<file path="config.mk">
export PLATFORM = ihp-sg13g2
export DESIGN_NAME = zb_frame_builder
export DESIGN_NICKNAME = d
export VERILOG_FILES = /design/src/rtl/zb_phy_pkg.sv /design/src/rtl/crc16_kermit.sv /design/src/rtl/zb_frame_builder.sv
export SDC_FILE = /design/constraint.sdc
export NUM_CORES = 1
export LEC_CHECK = 0
export BUFFER_PORTS_ARGS = -buffer_cell sg13g2_buf_2
export CAP_MARGIN = 5
export CORE_MARGIN = 25
export CORE_UTILIZATION = 35
export DETAILED_ROUTE_END_ITERATION = 8
export PLACE_DENSITY_LB_ADDON = 0.2
export SLEW_MARGIN = 20
export SYNTH_ARGS = -nofsm -noshare
export SYNTH_HDL_FRONTEND = slang
export SYNTH_SLANG_ARGS = --single-unit
</file>
<file path="constraint.sdc">
create_clock -name inClock -period 2.96 [get_ports inClock]
set_input_delay 0.74 -clock inClock [delete_from_list [all_inputs] [get_ports inClock]]
set_output_delay 0.74 -clock inClock [all_outputs]
set_load 0.02 [all_outputs]
</file>
<file path="src/rtl/zb_phy_pkg.sv">
// Shared PHY definitions for the frame builder: FSM state encoding, the SFD
// byte and the CRC-16/KERMIT constants plus a byte-wide CRC update helper.
package zb_phy_pkg;

    localparam int unsigned STATE_W = 3;

    // Frame builder FSM states, in traversal order
    typedef enum logic [STATE_W-1:0] {
        IDLE     = 3'd0,
        PREAMBLE = 3'd1,
        SFD      = 3'd2,
        PHR      = 3'd3,
        PAYLOAD  = 3'd4,
        FCS      = 3'd5,
        DONE     = 3'd6
    } fbState_e;

    localparam logic [7:0]  SFD_BYTE = 8'hA7;
    localparam logic [15:0] CRC_POLY = 16'h8408;  // 0x1021 bit-reflected
    localparam logic [15:0] CRC_INIT = 16'h0000;

    // One byte of reflected CRC-16, data consumed LSB first
    function automatic logic [15:0] crcUpdateByte(input logic [15:0] crc,
                                                  input logic [7:0]  data);
        logic [15:0] c;
        c = crc ^ {8'h00, data};
        for (int i = 0; i < 8; i++) begin
            c = c[0] ? ((c >> 1) ^ CRC_POLY) : (c >> 1);
        end
        return c;
    endfunction

endpackage

</file>
<file path="src/rtl/crc16_kermit.sv">
// CRC-16/KERMIT accumulator, one byte per enabled cycle.
//   inClock  : clock, rising edge
//   inReset  : asynchronous active-low reset (register -> CRC_INIT)
//   inClear  : synchronous restart to CRC_INIT, wins over inEnable
//   inEnable : fold inData into the register this cycle
//   inData   : byte to fold in
//   outCrc   : current CRC register
module crc16_kermit
    import zb_phy_pkg::*;
(
    input  logic        inClock,
    input  logic        inReset,
    input  logic        inClear,
    input  logic        inEnable,
    input  logic [7:0]  inData,
    output logic [15:0] outCrc
);

    // CRC register
    always_ff @(posedge inClock or negedge inReset) begin
        if (!inReset) begin
            outCrc <= CRC_INIT;
        end else if (inClear) begin
            outCrc <= CRC_INIT;
        end else if (inEnable) begin
            outCrc <= crcUpdateByte(outCrc, inData);
        end
    end

endmodule

</file>
<file path="src/rtl/zb_frame_builder.sv">
// 802.15.4-style PHY frame builder: serialises preamble, SFD, PHR, payload
// and (optionally) FCS into a nibble stream for a downstream FIFO, low nibble
// first. Payload bytes arrive one at a time through a single holding register.
//
// Optional feature: define FRAME_BUILDER_FCS_EN to compile in a CRC-16/KERMIT
// FCS appended after the payload; without it the FCS state is skipped.
//
// Ports:
//   inClock        : clock, rising edge
//   inReset        : asynchronous active-low reset
//   inStart        : frame-start pulse, sampled in IDLE only
//   inLength [6:0] : PSDU length in bytes (FCS included), captured on start
//   inData   [7:0] : payload byte from host
//   inValid        : inData valid
//   outReady       : block accepts inData this cycle
//   inFull         : downstream FIFO almost-full
//   outData  [3:0] : nibble to the FIFO
//   outWriteEnable : FIFO write strobe
//   outBusy        : state is not IDLE
//   outDone        : one-cycle pulse after the last nibble is written
//   outError       : one-cycle pulse on a rejected start
module zb_frame_builder
    import zb_phy_pkg::*;
#(
    parameter int unsigned PREAMBLE_NIBBLES = 8,
    parameter int unsigned MAX_LEN          = 127
) (
    input  logic       inClock,
    input  logic       inReset,
    input  logic       inStart,
    input  logic [6:0] inLength,
    input  logic [7:0] inData,
    input  logic       inValid,
    output logic       outReady,
    input  logic       inFull,
    output logic [3:0] outData,
    output logic       outWriteEnable,
    output logic       outBusy,
    output logic       outDone,
    output logic       outError
);

    localparam int unsigned     PRE_W    = (PREAMBLE_NIBBLES > 1) ? $clog2(PREAMBLE_NIBBLES) : 1;
    localparam logic [PRE_W-1:0] PRE_LAST = PRE_W'(PREAMBLE_NIBBLES - 1);
`ifdef FRAME_BUILDER_FCS_EN
    localparam logic [6:0] MIN_LEN   = 7'd3;
    localparam logic [6:0] FCS_BYTES = 7'd2;
`else
    localparam logic [6:0] MIN_LEN   = 7'd1;
    localparam logic [6:0] FCS_BYTES = 7'd0;
`endif

    fbState_e         state;
    fbState_e         stateNext;
    logic [PRE_W-1:0] preCount;
    logic [1:0]       nibIdx;       // nibble index within SFD/PHR/PAYLOAD byte/FCS
    logic [6:0]       byteCount;    // payload bytes still to be emitted
    logic [6:0]       lenReg;
    logic [7:0]       holdData;
    logic             holdFull;

    logic             lenOk_c;
    logic             startOk_c;
    logic             accept_c;
    logic             emit_c;
    logic             holdFullNext_c;
    logic [3:0]       nibble_c;

`ifdef FRAME_BUILDER_FCS_EN
    logic [15:0]      crcValue;

    // FCS accumulator restarts on each accepted frame and folds in every accepted byte
    crc16_kermit uCrc (
        .inClock  (inClock),
        .inReset  (inReset),
        .inClear  (startOk_c),
        .inEnable (accept_c),
        .inData   (inData),
        .outCrc   (crcValue)
    );
`endif

    // State register
    always_ff @(posedge inClock or negedge inReset) begin
        if (!inReset) begin
            state <= IDLE;
        end else begin
            state <= stateNext;
        end
    end

    // Next-state logic: every state except IDLE/DONE advances on its last emitted nibble
    always_comb begin
        stateNext = state;
        case (state)
            IDLE:     if (startOk_c) stateNext = PREAMBLE;
            PREAMBLE: if (emit_c && preCount == PRE_LAST) stateNext = SFD;
            SFD:      if (emit_c && nibIdx[0]) stateNext = PHR;
            PHR:      if (emit_c && nibIdx[0]) stateNext = PAYLOAD;
            PAYLOAD: begin
                if (emit_c && nibIdx[0] && byteCount == 7'd1) begin
`ifdef FRAME_BUILDER_FCS_EN
                    stateNext = FCS;
`else
                    stateNext = DONE;
`endif
                end
            end
            FCS:      if (emit_c && nibIdx == 2'd3) stateNext = DONE;
            DONE:     stateNext = IDLE;
            default:  stateNext = IDLE;
        endcase
    end

    // Output/qualifier logic: start check, byte acceptance, emit decision and nibble mux
    always_comb begin
        lenOk_c        = 1'b0;
        startOk_c      = 1'b0;
        accept_c       = 1'b0;
        emit_c         = 1'b0;
        holdFullNext_c = holdFull;
        nibble_c       = 4'h0;

        lenOk_c   = (inLength >= MIN_LEN) && (32'(inLength) <= MAX_LEN);
        startOk_c = (state == IDLE) && inStart && lenOk_c;
        accept_c  = inValid && outReady;

        case (state)
            PREAMBLE, SFD, PHR, FCS: emit_c = !inFull;
            PAYLOAD:                 emit_c = !inFull && holdFull;
            default:                 emit_c = 1'b0;
        endcase

        // Holding register frees up once its high nibble goes out
        if (accept_c) begin
            holdFullNext_c = 1'b1;
        end else if (emit_c && state == PAYLOAD && nibIdx[0]) begin
            holdFullNext_c = 1'b0;
        end

        case (state)
            SFD:     nibble_c = nibIdx[0] ? SFD_BYTE[7:4] : SFD_BYTE[3:0];
            PHR:     nibble_c = nibIdx[0] ? {1'b0, lenReg[6:4]} : lenReg[3:0];
            PAYLOAD: nibble_c = nibIdx[0] ? holdData[7:4] : holdData[3:0];
`ifdef FRAME_BUILDER_FCS_EN
            FCS: begin
                case (nibIdx)
                    2'd0:    nibble_c = crcValue[3:0];
                    2'd1:    nibble_c = crcValue[7:4];
                    2'd2:    nibble_c = crcValue[11:8];
                    default: nibble_c = crcValue[15:12];
                endcase
            end
`endif
            default: nibble_c = 4'h0;
        endcase
    end

    // Counters, holding register and registered outputs
    always_ff @(posedge inClock or negedge inReset) begin
        if (!inReset) begin
            preCount       <= '0;
            nibIdx         <= 2'd0;
            byteCount      <= 7'd0;
            lenReg         <= 7'd0;
            holdData       <= 8'h00;
            holdFull       <= 1'b0;
            outReady       <= 1'b0;
            outData        <= 4'h0;
            outWriteEnable <= 1'b0;
            outBusy        <= 1'b0;
            outDone        <= 1'b0;
            outError       <= 1'b0;
        end else begin
            if (startOk_c) begin
                lenReg    <= inLength;
                byteCount <= 7'(inLength - FCS_BYTES);
                preCount  <= '0;
                nibIdx    <= 2'd0;
            end else if (emit_c) begin
                if (stateNext != state) begin
                    nibIdx <= 2'd0;
                end else if (state == PAYLOAD) begin
                    nibIdx <= {1'b0, ~nibIdx[0]};
                end else if (state != PREAMBLE) begin
                    nibIdx <= nibIdx + 2'd1;
                end
                if (state == PREAMBLE) begin
                    preCount <= preCount + PRE_W'(1);
                end
                if (state == PAYLOAD && nibIdx[0]) begin
                    byteCount <= byteCount - 7'd1;
                end
            end

            if (accept_c) begin
                holdData <= inData;
            end
            holdFull <= holdFullNext_c;

            outWriteEnable <= emit_c;
            if (emit_c) begin
                outData <= nibble_c;
            end
            outReady <= (stateNext == PAYLOAD) && !holdFullNext_c;
            outBusy  <= (stateNext != IDLE);
            outDone  <= (state == DONE);
            outError <= (state == IDLE) && inStart && !lenOk_c;
        end
    end

endmodule

</file>
Yosys cells after proc, flatten, opt, wreduce, memory -nomap -nowiden
Index checks and enable logic that the tools add are counted.
Storage, ports and cells
  bits of input ports: 20
  logic and storage cells: 81
  output and inout bits: 9
  register bits after elaboration: 40
Operators by class
  reductions and logical operators: 26
  $lt $le $gt $ge: 1
  mux-type cells: 25
  equality and inequality tests: 12
  bitwise logic cells: 1
  $add $sub $neg: 3
Operator list (count)
  two-way mux 3 bit: 9
  two-way mux 7 bit: 3
  one-hot mux 3 bit (6 select lines): 1
  equality test 3 bit (second input constant): 5
  logical AND 1 bit: 13
  two-way mux 4 bit: 3
  one-hot mux 4 bit (3 select lines): 1
  two-way mux 2 bit: 5
  equality test 7 x 1 -> 1 bit (second input constant): 1
  greater-or-equal comparator 7 x 1 -> 1 bit (second input constant): 1
  subtractor 7 x 1 -> 7 bit (second input constant): 1
  equality test 3 x 2 -> 1 bit (second input constant): 2
  AND reduction 2 bit: 3
  nonzero test 2 bit: 3
  nonzero test 4 bit: 1
  OR reduction 4 bit: 1
  adder 3 x 1 -> 3 bit (second input constant): 1
  equality test 3 x 1 -> 1 bit (second input constant): 1
  zero test 1 bit: 3
  zero test 3 bit: 1
  inequality test 3 x 1 -> 1 bit (second input constant): 1
  inequality test 3 bit: 1
  nonzero test 3 bit: 1
  adder 2 x 1 -> 2 bit (second input constant): 1
  4 further kinds: 5

Logic depth before layout (Yosys ltp)
Gate-level depths: netlist (run 1).
  depth in word-level cells: 11
  mapped depth: 7
  mapped depth without buffers: 6

Worst setup path before layout (run 1)
OpenSTA, ideal clock, no wires.
  kind: input-to-reg
  from: in inFull
  to: reg nibIdx[1]
  arrival time: 1430 ps
  required time: 2841 ps
  stages on the path: 6
  setup time: 119 ps
  buffers on the path: 0
  slack: 1411 ps
  cell sequence: nand2b_2 -> nor4_1 -> a22oi_1 -> a21oi_1 -> a221oi_1 -> a21o_1
Between the ends
  cells in the longest elaborated chain, start to end: 11
  elaborated cells between the ends (all ways): 20
  those cells by class: 1 x eq/ne; 10 x mux; 9 x reduce/logical
RTL lines
  start, declared: line zb_frame_builder.sv:35  | input logic inFull,
  zero test 1 bit *: line zb_frame_builder.sv:129, zb_frame_builder.sv:130
  logical AND 1 bit: line zb_frame_builder.sv:130  | PAYLOAD: emit_c = !inFull && holdFull;
  one-hot mux 1 bit (2 select lines) *: line zb_frame_builder.sv:128  | case (state)
  logical AND 1 bit: line zb_frame_builder.sv:98, zb_frame_builder.sv:99, zb_frame_builder.sv:101
  logical AND 1 bit: line zb_frame_builder.sv:101  | if (emit_c && nibIdx[0] && byteCount == 7'd1) begin
  two-way mux 3 bit: line zb_frame_builder.sv:101
  one-hot mux 3 bit (6 select lines): line zb_frame_builder.sv:95  | case (state)
  inequality test 3 bit: line zb_frame_builder.sv:181  | if (stateNext != state) begin
  two-way mux 2 bit: line zb_frame_builder.sv:181
  two-way mux 2 bit: line zb_frame_builder.sv:180  | end else if (emit_c) begin
  two-way mux 2 bit: line zb_frame_builder.sv:175  | if (startOk_c) begin
  end signal, assigned: line zb_frame_builder.sv:184  | nibIdx <= {1'b0, ~nibIdx[0]};
  end signal, assigned: line zb_frame_builder.sv:186  | nibIdx <= nibIdx + 2'd1;
  end, declared: line zb_frame_builder.sv:56  | logic [1:0] nibIdx;
Mark *: on every way between the ends. The rest lies on a longest branch, timed or not. The select of a mux whose other input is x is not followed.
A chain may end at the register's enable or synchronous reset.

Final worst setup path (run 1)
Same ends and word-level chain as after synthesis.

==> impl_metrics.toml, run 1 <==
[run_status]
status = "complete, no violations"

[min_path]
hold_path_class = "reg -> reg"

[cells_and_area]
regArea_um2 = 1960
final_common_cell = "dfrbpq_1"
drive_gt1_share_pct = 17.60
fillers = 637
diodes = 0
final_cell_mix = "dfrbpq_1 (40), buf_2 (28), nand2_1 (26), buf_1 (19), o21ai_1 (15)"
instances_no_fill = 250
area_delta_synth_final_pct = 9.620
final_nets = 272
multi_input_area_um2 = 1495

[drt]
drcViolationCount = 0
metal2_length_um = 3416
wl_per_cell_um = 26.30
dr_wl_metal4_um = 15
wl_metal3_um = 3142
drt_iter0_markers = 71
viasPerCell = 6.136
wl_um = 6574
ant_nets = 0
dr.pass1.iters = 4
dr_total_vias = 1534

[power]
seqPwrFrac_pct = 60.8
p_int_mw = 1.371
vdd_drop_max_mv = 5.100
powerDensity_nw_per_um2 = 454.9
leakage_nw = 387.9
p_clk_share_pct = 12.5
switching_share_pct = 25.24
share_comb_of_total_power_pct = 26.7
switchingPower_mw = 0.4630

[clock_tree]
insertion_delay_ps = 220
cts_tree = "done"
cts_buffers = 9
cts_root_buf = "buf_4"
htreeDepth = 3
clock-sinks = 40
cts.repair.resized = 0
cts_setup_buffers = 0
cts_hold_buf = 0
clk_pin_slew_ps = 40
clockBufferDepth = 2

[logic_synthesis]
syn_area_per_cell_um2 = 17.94
synthCells = 205
netlist_area_um2 = 3678
synth_cell_types = 33
synth_ff_type = "dfrbpq_1"
yosys_warnings = 1
synth_fp_nets = 225
ys_seq_elements = 40
ys_seq_area_share_pct = 53.28

[critical_path]
path_buf_inv = 1
path_class = "in -> reg"
rr_startpoint = "state[1]"
slowest_delay_ps = 250
critPathLaunch = "inFull"
crit_chain = "buf_2 -> nand2b_2 -> nor4_1 -> a22oi_1 -> a21oi_1 -> a221oi_1 -> a21o_1"
r2r_slack_ps = 1550
crit_end = "nibIdx[1]"
critPathRequiredTime_ps = 3070
crit_arrival_ps = 1710
startpoint_type = "primary input"
r2r_cells = 8
path_depth = 7
cp_top_family = "compound AO/OA/AOI/OAI gates"
r2r-end = "nibIdx[1]"
cp_slowest_cell = "a22oi_1"
worstPathMaxFanout = 7
cp-end-kind = "register"

[timing]
post-route-min-period_ps = 1598
fanout_violations = 0
timing.fmax_mhz = 625.6
skew_ps = 5.580
hold_violations = 0
final.setup.tns_ps = 0
report.final.slew_viol_count = 0
slew_headroom_pct = 87.91
tightest_slew_ps = 303.2
fin_crit_sh_pct = 54.00
grt_setup_unrepaired = "false"
setup_viol = 0

[grt]
grt_pass1_wl_um = 10710
overflow = 0
grt_usage_pct = 4.088
antenna_found_initial = 0
grt_pass1_vias = 1705
grt_start_max_net_pins = 9

[floorplanning]
dieArea_um2 = 23260
n_tap_cell = 0
num_rows = 26
core_area_um2 = 10000
die_h_um = 152.5
die_w_um = 152.5
io_pins = 29
initial_utilization_pct = 36.77

[place]
place_inst = 241
portBuffers = 28
post-dp-hpwl_um = 5166
routabilityCongestion = 0.4721

[flow_run]
drv_cap = 0
==> metal layers <==
layer	share of wire, %	track usage, %
Metal5	0	0
Metal2	52	9.343
Metal3	48	7.212
Metal4	0.23	0
==> sequential cells by signal (all words and copies together), names as in the netlist <==
name / count
byteCount: 7
holdData: 8
holdFull: 1
lenReg: 7
nibIdx: 2
outBusy: 1
outData: 4
outDone: 1
outError: 1
outReady: 1
outWriteEnable: 1
preCount: 3
state: 3
==> stage by stage <==
| stage | power [mW] | utilization, % | cell area (µm²) | hold WS, ps | setup WS [ps] |
|---|---|---|---|---|---|
| detailed placement | 1.620 | 39.01 | 3901 | 299.7 | 1127 |
| floorplan | 1.503 | - | 3678 | 275.8 | 1411 |
| CTS | 1.851 | 40.31 | 4032 | 313.7 | 1364 |
| finish | 1.834 | 40.31 | 4032 | 310.6 | 1362 |
| global route | 1.949 | 40.31 | 4032 | 329.8 | 1279 |
| global placement | 1.629 | 39.01 | 3901 | 299.6 | 1120 |
==> worst reg2reg max path: cells and delay by family, from the launching register on <==
kind / cells / stage delay, ps
buffers and inverters: 2 / 280
and+or+nand+nor: 2 / 330
AOI/OAI and AO/OA: 4 / 510
DFF: 1 / 180
==> how the worst min path moves through the flow <==
stage | endpoint | cells past startpoint | start | slack (ps)
5_1_grt | lenReg[3] | 2 | lenReg[3] | 330
6_report | outData[2] | 2 | outData[2] | 310
3_3_place_gp | outData[2] | 2 | outData[2] | 300
3_5_place_dp | outData[2] | 2 | outData[2] | 300
4_1_cts | outData[2] | 2 | outData[2] | 310
2_1_floorplan | lenReg[3] | 2 | lenReg[3] | 280
==> cell usage after synthesis, types with 3 or more instances <==
cell	instances	area (µm²)
o21ai_1	15	136.1
buf_1	4	29.03
a22oi_1	5	54.24
a221oi_1	5	72.58
or2_1	3	27.22
and2_1	3	27.22
dfrbpq_1	40	1960
a21o_1	3	38.10
inv_1	10	54.43
xnor2_1	5	72.58
a21oi_1	13	117.9
nand2_1	26	188.7
nor2_1	14	101.6
nand3_1	11	99.79
nor2b_1	5	45.36
nand2b_1	5	45.36
mux2_1	12	217.7
==> power by group through the flow <==
stage / Sequential, mW / Clock (mW) / Combinational, mW
final: 1.12 / 0.229 / 0.490
after CTS: 1.12 / 0.237 / 0.496
after global routing: 1.14 / 0.258 / 0.554
after detailed placement: 1.13 / 0 / 0.492
after floorplan: 1.12 / 0 / 0.378
after global placement: 1.13 / 0 / 0.500
==> cells by family (layout without fill, tap and decap cells) <==
kind of cell    count (synthesis)  after routing  synth area share [%]
simple gates                   85             85                 20.97
flops                          40             40                 53.28
compound gates                 41             41                 11.39
xor+xnor                        6              6                 2.368
mux                            12             12                 5.920
buf+inv                        21             66                 6.068
==> cell type report <==
class	instances	share of cell area (%)
inverters	10	1.350
multi-input cells	144	37.08
repair buffers	47	9.721
clock buffers	9	3.240
flip-flops and latches	40	48.60
Note: power is estimated with default switching activity, not from simulation.
==> run 2: changes to the inputs <==
- clock period: 2.96 -> 1.4 ns (I/O delays scaled with it)
==> run 2 against run 1 <==
Worst hold slack got worse by 4.5 ps. Routed wire length rose by 0.15%. Combinational power is 110% higher. Critical path depth stayed put. Sequential share of layout area decreased by 0.88 points. Register-to-register slack lost 1400 ps. Clock skew about the same. Via count up 0.91%. Clock-buffer cell count unchanged. Die area did not move.
==> impl_metrics.toml, run 2 (synthesis gave the netlist of run 1 again) <==
[place]
routabilityCongestion = 0.4731
dpl_cell_area_um2 = 3975
post-dp-hpwl_um = 5277
portBuffers = 28

[critical_path]
r2r-end = "nibIdx[0]"
critPathRequiredTime_ps = 1510
path_class = "reg -> reg"
worstPathMaxFanout = 7
critPathLaunch = "state[0]"
rr_startpoint = "state[0]"
cp-end-kind = "register"
startpoint_type = "register"
crit_end = "nibIdx[0]"
r2r_slack_ps = 190
crit_arrival_ps = 1330
r2r_cells = 7

[power]
vdd_drop_max_mv = 6.220
leakage_nw = 384.0
powerDensity_nw_per_um2 = 946.9

[cells_and_area]
largest_reg_flops = 8
design_area_um2 = 4106
fillers = 637
largest-register = "holdData"
drive_gt1_share_pct = 17.76
diodes = 0
final_nets = 281
largestRegisters = "holdData: 8 flops, byteCount: 7 flops, lenReg: 7 flops"
final_common_cell = "dfrbpq_1"
final_cell_mix = "dfrbpq_1 (40), buf_2 (29), nand2_1 (26), buf_1 (26), o21ai_1 (15)"
area_delta_synth_final_pct = 11.64

[grt]
grt_pass1_wl_um = 10450
grt_usage_pct = 4.029
overflow = 0
grt_start_max_net_pins = 9
antenna_found_initial = 0
grt_pass1_vias = 1671

[clock_tree]
cts_tree = "done"
clock-sinks = 40
insertion_delay_ps = 230
clockBufferDepth = 2
cts_setup_buffers = 0
htreeDepth = 3
clk_pin_slew_ps = 40
cts.repair.resized = 0
cts_root_buf = "buf_4"
cts_buffers = 9
cts_hold_buf = 0

[drt]
dr_total_vias = 1548
drt_iter0_markers = 85
dr.pass1.iters = 4
metal2_length_um = 3393
wl_metal3_um = 3122
wl_per_cell_um = 25.42
viasPerCell = 5.977
dr_wl_metal4_um = 68
wl_um = 6584
drcViolationCount = 0
ant_nets = 0

[min_path]
holdCritStartpoint = "lenReg[1]"
hold_path_class = "reg -> reg"

[floorplanning]
initial_utilization_pct = 36.77
io_pins = 29
die_h_um = 152.5
num_rows = 26
core_area_um2 = 10000
n_tap_cell = 0
dieArea_um2 = 23260
die_w_um = 152.5

[timing]
final.setup.tns_ps = 0
tightest_slew_ps = 288.9
skew_ps = 6.004
fin_crit_sh_pct = 86.71
post-route-min-period_ps = 1214
setup_viol = 0
slew_headroom_pct = 88.48
grt_setup_unrepaired = "false"
timing.fmax_mhz = 823.7
report.final.slew_viol_count = 0
fanout_violations = 0
hold_violations = 0

[flow_run]
drv_cap = 0

[run_status]
status = "complete, no violations"
[run 2: cell count changes in the layout (fill, tap and decap cells not counted), sizes merged]
cell,delta
buf,+9
[run 2: area by class of cell]
cell class,count,area [µm²],area share [%]
clock buffer,9,130.6,3.182
sequential,40,1960,47.72
timing repair buffer,56,466.3,11.36
multi-input combinational,144,1495,36.41
inverter,10,54.43,1.326
[run 2: worst min-delay path by stage]
stage | cells past startpoint | slack (ps) | end
finish | 2 | 310 | lenReg[1]
global placement | 2 | 300 | lenReg[1]
floorplan | 2 | 280 | lenReg[3]
global route | 2 | 290 | holdData[4]
detailed placement | 2 | 290 | lenReg[1]
CTS | 3 | 300 | byteCount[6]
[run 2: report_power, final]
part / total, mW / internal (mW) / switching, mW
Combinational: 1.02 / 0.503 / 0.519
Clock: 0.482 / 0.235 / 0.246
Sequential: 2.38 / 2.18 / 0.207
Total: 3.89 / 2.92 / 0.971
[run 2: per-layer routing]
metal   vias to the layer above  share of wire, %  GRT usage, %
Metal5                        -                 0             0
Metal4                        0               1.0             0
Metal2                      679                52         9.746
Metal1                      851                 -             -
Metal3                       18                47         6.691
[run 2: metrics by stage]
stage | hold WS [ps] | utilization (%) | total power [mW] | worst slack (ps) | instances
floorplan | 275.8 | - | 3.177 | 240.8 | 205
global placement | 297.4 | 39.75 | 3.445 | 37.50 | 250
detailed placement | 294.2 | 39.75 | 3.443 | 47.16 | 250
CTS | 299.5 | 41.06 | 3.927 | 163.7 | 259
global route | 291.4 | 41.06 | 4.133 | 55.76 | 259
finish | 306.1 | 41.06 | 3.888 | 186.0 | 259
[run 2: worst max-delay path, cell delays in order (launching register included)]
cell      delay (ps)
dfrbpq_1         250
buf_2            150
nand2b_2          70
nor4_1           190
a22oi_1          120
buf_1            140
a21oi_1          100
o21ai_1           80
==> run 3: changes to the inputs <==
- RECOVER_POWER: not set -> 50
==> run 3 against run 2 <==
Clock power barely moved. Largest cell class unchanged. Die area did not move. Highest routed layer unchanged. Critical path type unchanged. Largest power group unchanged. Flip-flop and latch count did not move. Utilization barely moved. First-iteration DRC count did not move.
==> impl_metrics.toml, run 3 (synthesis gave the netlist of run 1 again) <==
[floorplanning]
core_area_um2 = 10000
n_tap_cell = 0
die_h_um = 152.5
dieArea_um2 = 23260
initial_utilization_pct = 36.77
io_pins = 29
num_rows = 26
die_w_um = 152.5

[critical_path]
worstPathMaxFanout = 7
cp-end-kind = "register"
path_class = "reg -> reg"
startpoint_type = "register"
crit_arrival_ps = 1330
r2r_cells = 7
rr_startpoint = "state[0]"
critPathLaunch = "state[0]"
critPathRequiredTime_ps = 1510

[clock_tree]
insertion_delay_ps = 230
cts.repair.resized = 0
cts_hold_buf = 0
clock-sinks = 40
cts_buffers = 9
cts_root_buf = "buf_4"
clockBufferDepth = 2
cts_setup_buffers = 0
cts_tree = "done"
htreeDepth = 3
clk_pin_slew_ps = 40

[timing]
final.setup.tns_ps = 0
grt_setup_unrepaired = "false"
hold_violations = 0
setup_viol = 0
skew_ps = 6.004
timing.fmax_mhz = 823.7
post-route-min-period_ps = 1214
tightest_slew_ps = 288.9
fanout_violations = 0
fin_crit_sh_pct = 86.71
report.final.slew_viol_count = 0
slew_headroom_pct = 88.48
hold_ws_ps = 306.1

[run_status]
status = "complete, no violations"

[place]
post-dp-hpwl_um = 5277
portBuffers = 28
routabilityCongestion = 0.4731

[power]
leakage_nw = 384.0
powerDensity_nw_per_um2 = 947.2
vdd_drop_max_mv = 6.220

[flow_run]
drv_cap = 0

[cells_and_area]
final_cell_mix = "dfrbpq_1 (40), buf_2 (28), buf_1 (27), nand2_1 (26), o21ai_1 (15)"
final_common_cell = "dfrbpq_1"
final_nets = 281
fillers = 637
largest_reg_flops = 8
drive_gt1_share_pct = 17.37
post-route-util_pct = 41.04
largest-register = "holdData"
area_delta_synth_final_pct = 11.59
diodes = 0
largestRegisters = "holdData: 8 flops, byteCount: 7 flops, lenReg: 7 flops"

[drt]
dr.pass1.iters = 4
viasPerCell = 5.977
dr_total_vias = 1548
drcViolationCount = 0
ant_nets = 0
wl_per_cell_um = 25.42
drt_iter0_markers = 85
wl_um = 6583

[grt]
grt_pass1_wl_um = 10450
grt_usage_pct = 4.029
overflow = 0
antenna_found_initial = 0
grt_start_max_net_pins = 9
grt_pass1_vias = 1671

[min_path]
hold_path_class = "reg -> reg"
min_path_cells = 2
holdCritStartpoint = "lenReg[1]"
run 3: layer usage:
metal	track usage, %	vias to the layer above	wire length (µm)
Metal4	0	0	68
Metal2	9.746	679	3393
Metal3	6.691	18	3121
Metal1	-	851	-
Metal5	0	-	0
run 3: layout make-up:
| type | instances | area [µm²] | area share, % |
|---|---|---|---|
| multi-input combinational | 144 | 1495 | 36.43 |
| inverter | 10 | 54.43 | 1.326 |
| timing repair buffer | 56 | 464.5 | 11.32 |
| sequential | 40 | 1960 | 47.75 |
| clock buffer | 9 | 130.6 | 3.183 |
run 3: stage by stage:
stage          setup WS (ps)  std cells  total power [mW]  area, µm²
6_report               186.0        259             3.887       4104
5_1_grt                55.76        259             4.133       4104
4_1_cts                163.7        259             3.927       4106
3_5_place_dp           47.16        250             3.443       3975
3_3_place_gp           37.50        250             3.445       3975
2_1_floorplan          240.8        205             3.177       3678
run 3: final timing paths:
kind | end | slack, ps
min reg2reg | lenReg[1] | 310
max in group asynchronous | preCount[0] | 620
max | nibIdx[0] | 190
max reg2reg | nibIdx[0] | 190
min in group asynchronous | byteCount[3] | 570
min | lenReg[1] | 310
run 3: power by group:
part / switching (mW) / total [mW] / internal (mW)
logic: 0.519 / 1.02 / 0.502
clock network: 0.246 / 0.482 / 0.235
registers: 0.207 / 2.38 / 2.18
total: 0.971 / 3.89 / 2.92
run 3: critical path, stage by stage (launching register included):
cell	delay, ps
dfrbpq_1	250
buf_2	150
nand2b_2	70
nor4_1	190
a22oi_1	120
buf_1	140
a21oi_1	100
o21ai_1	80
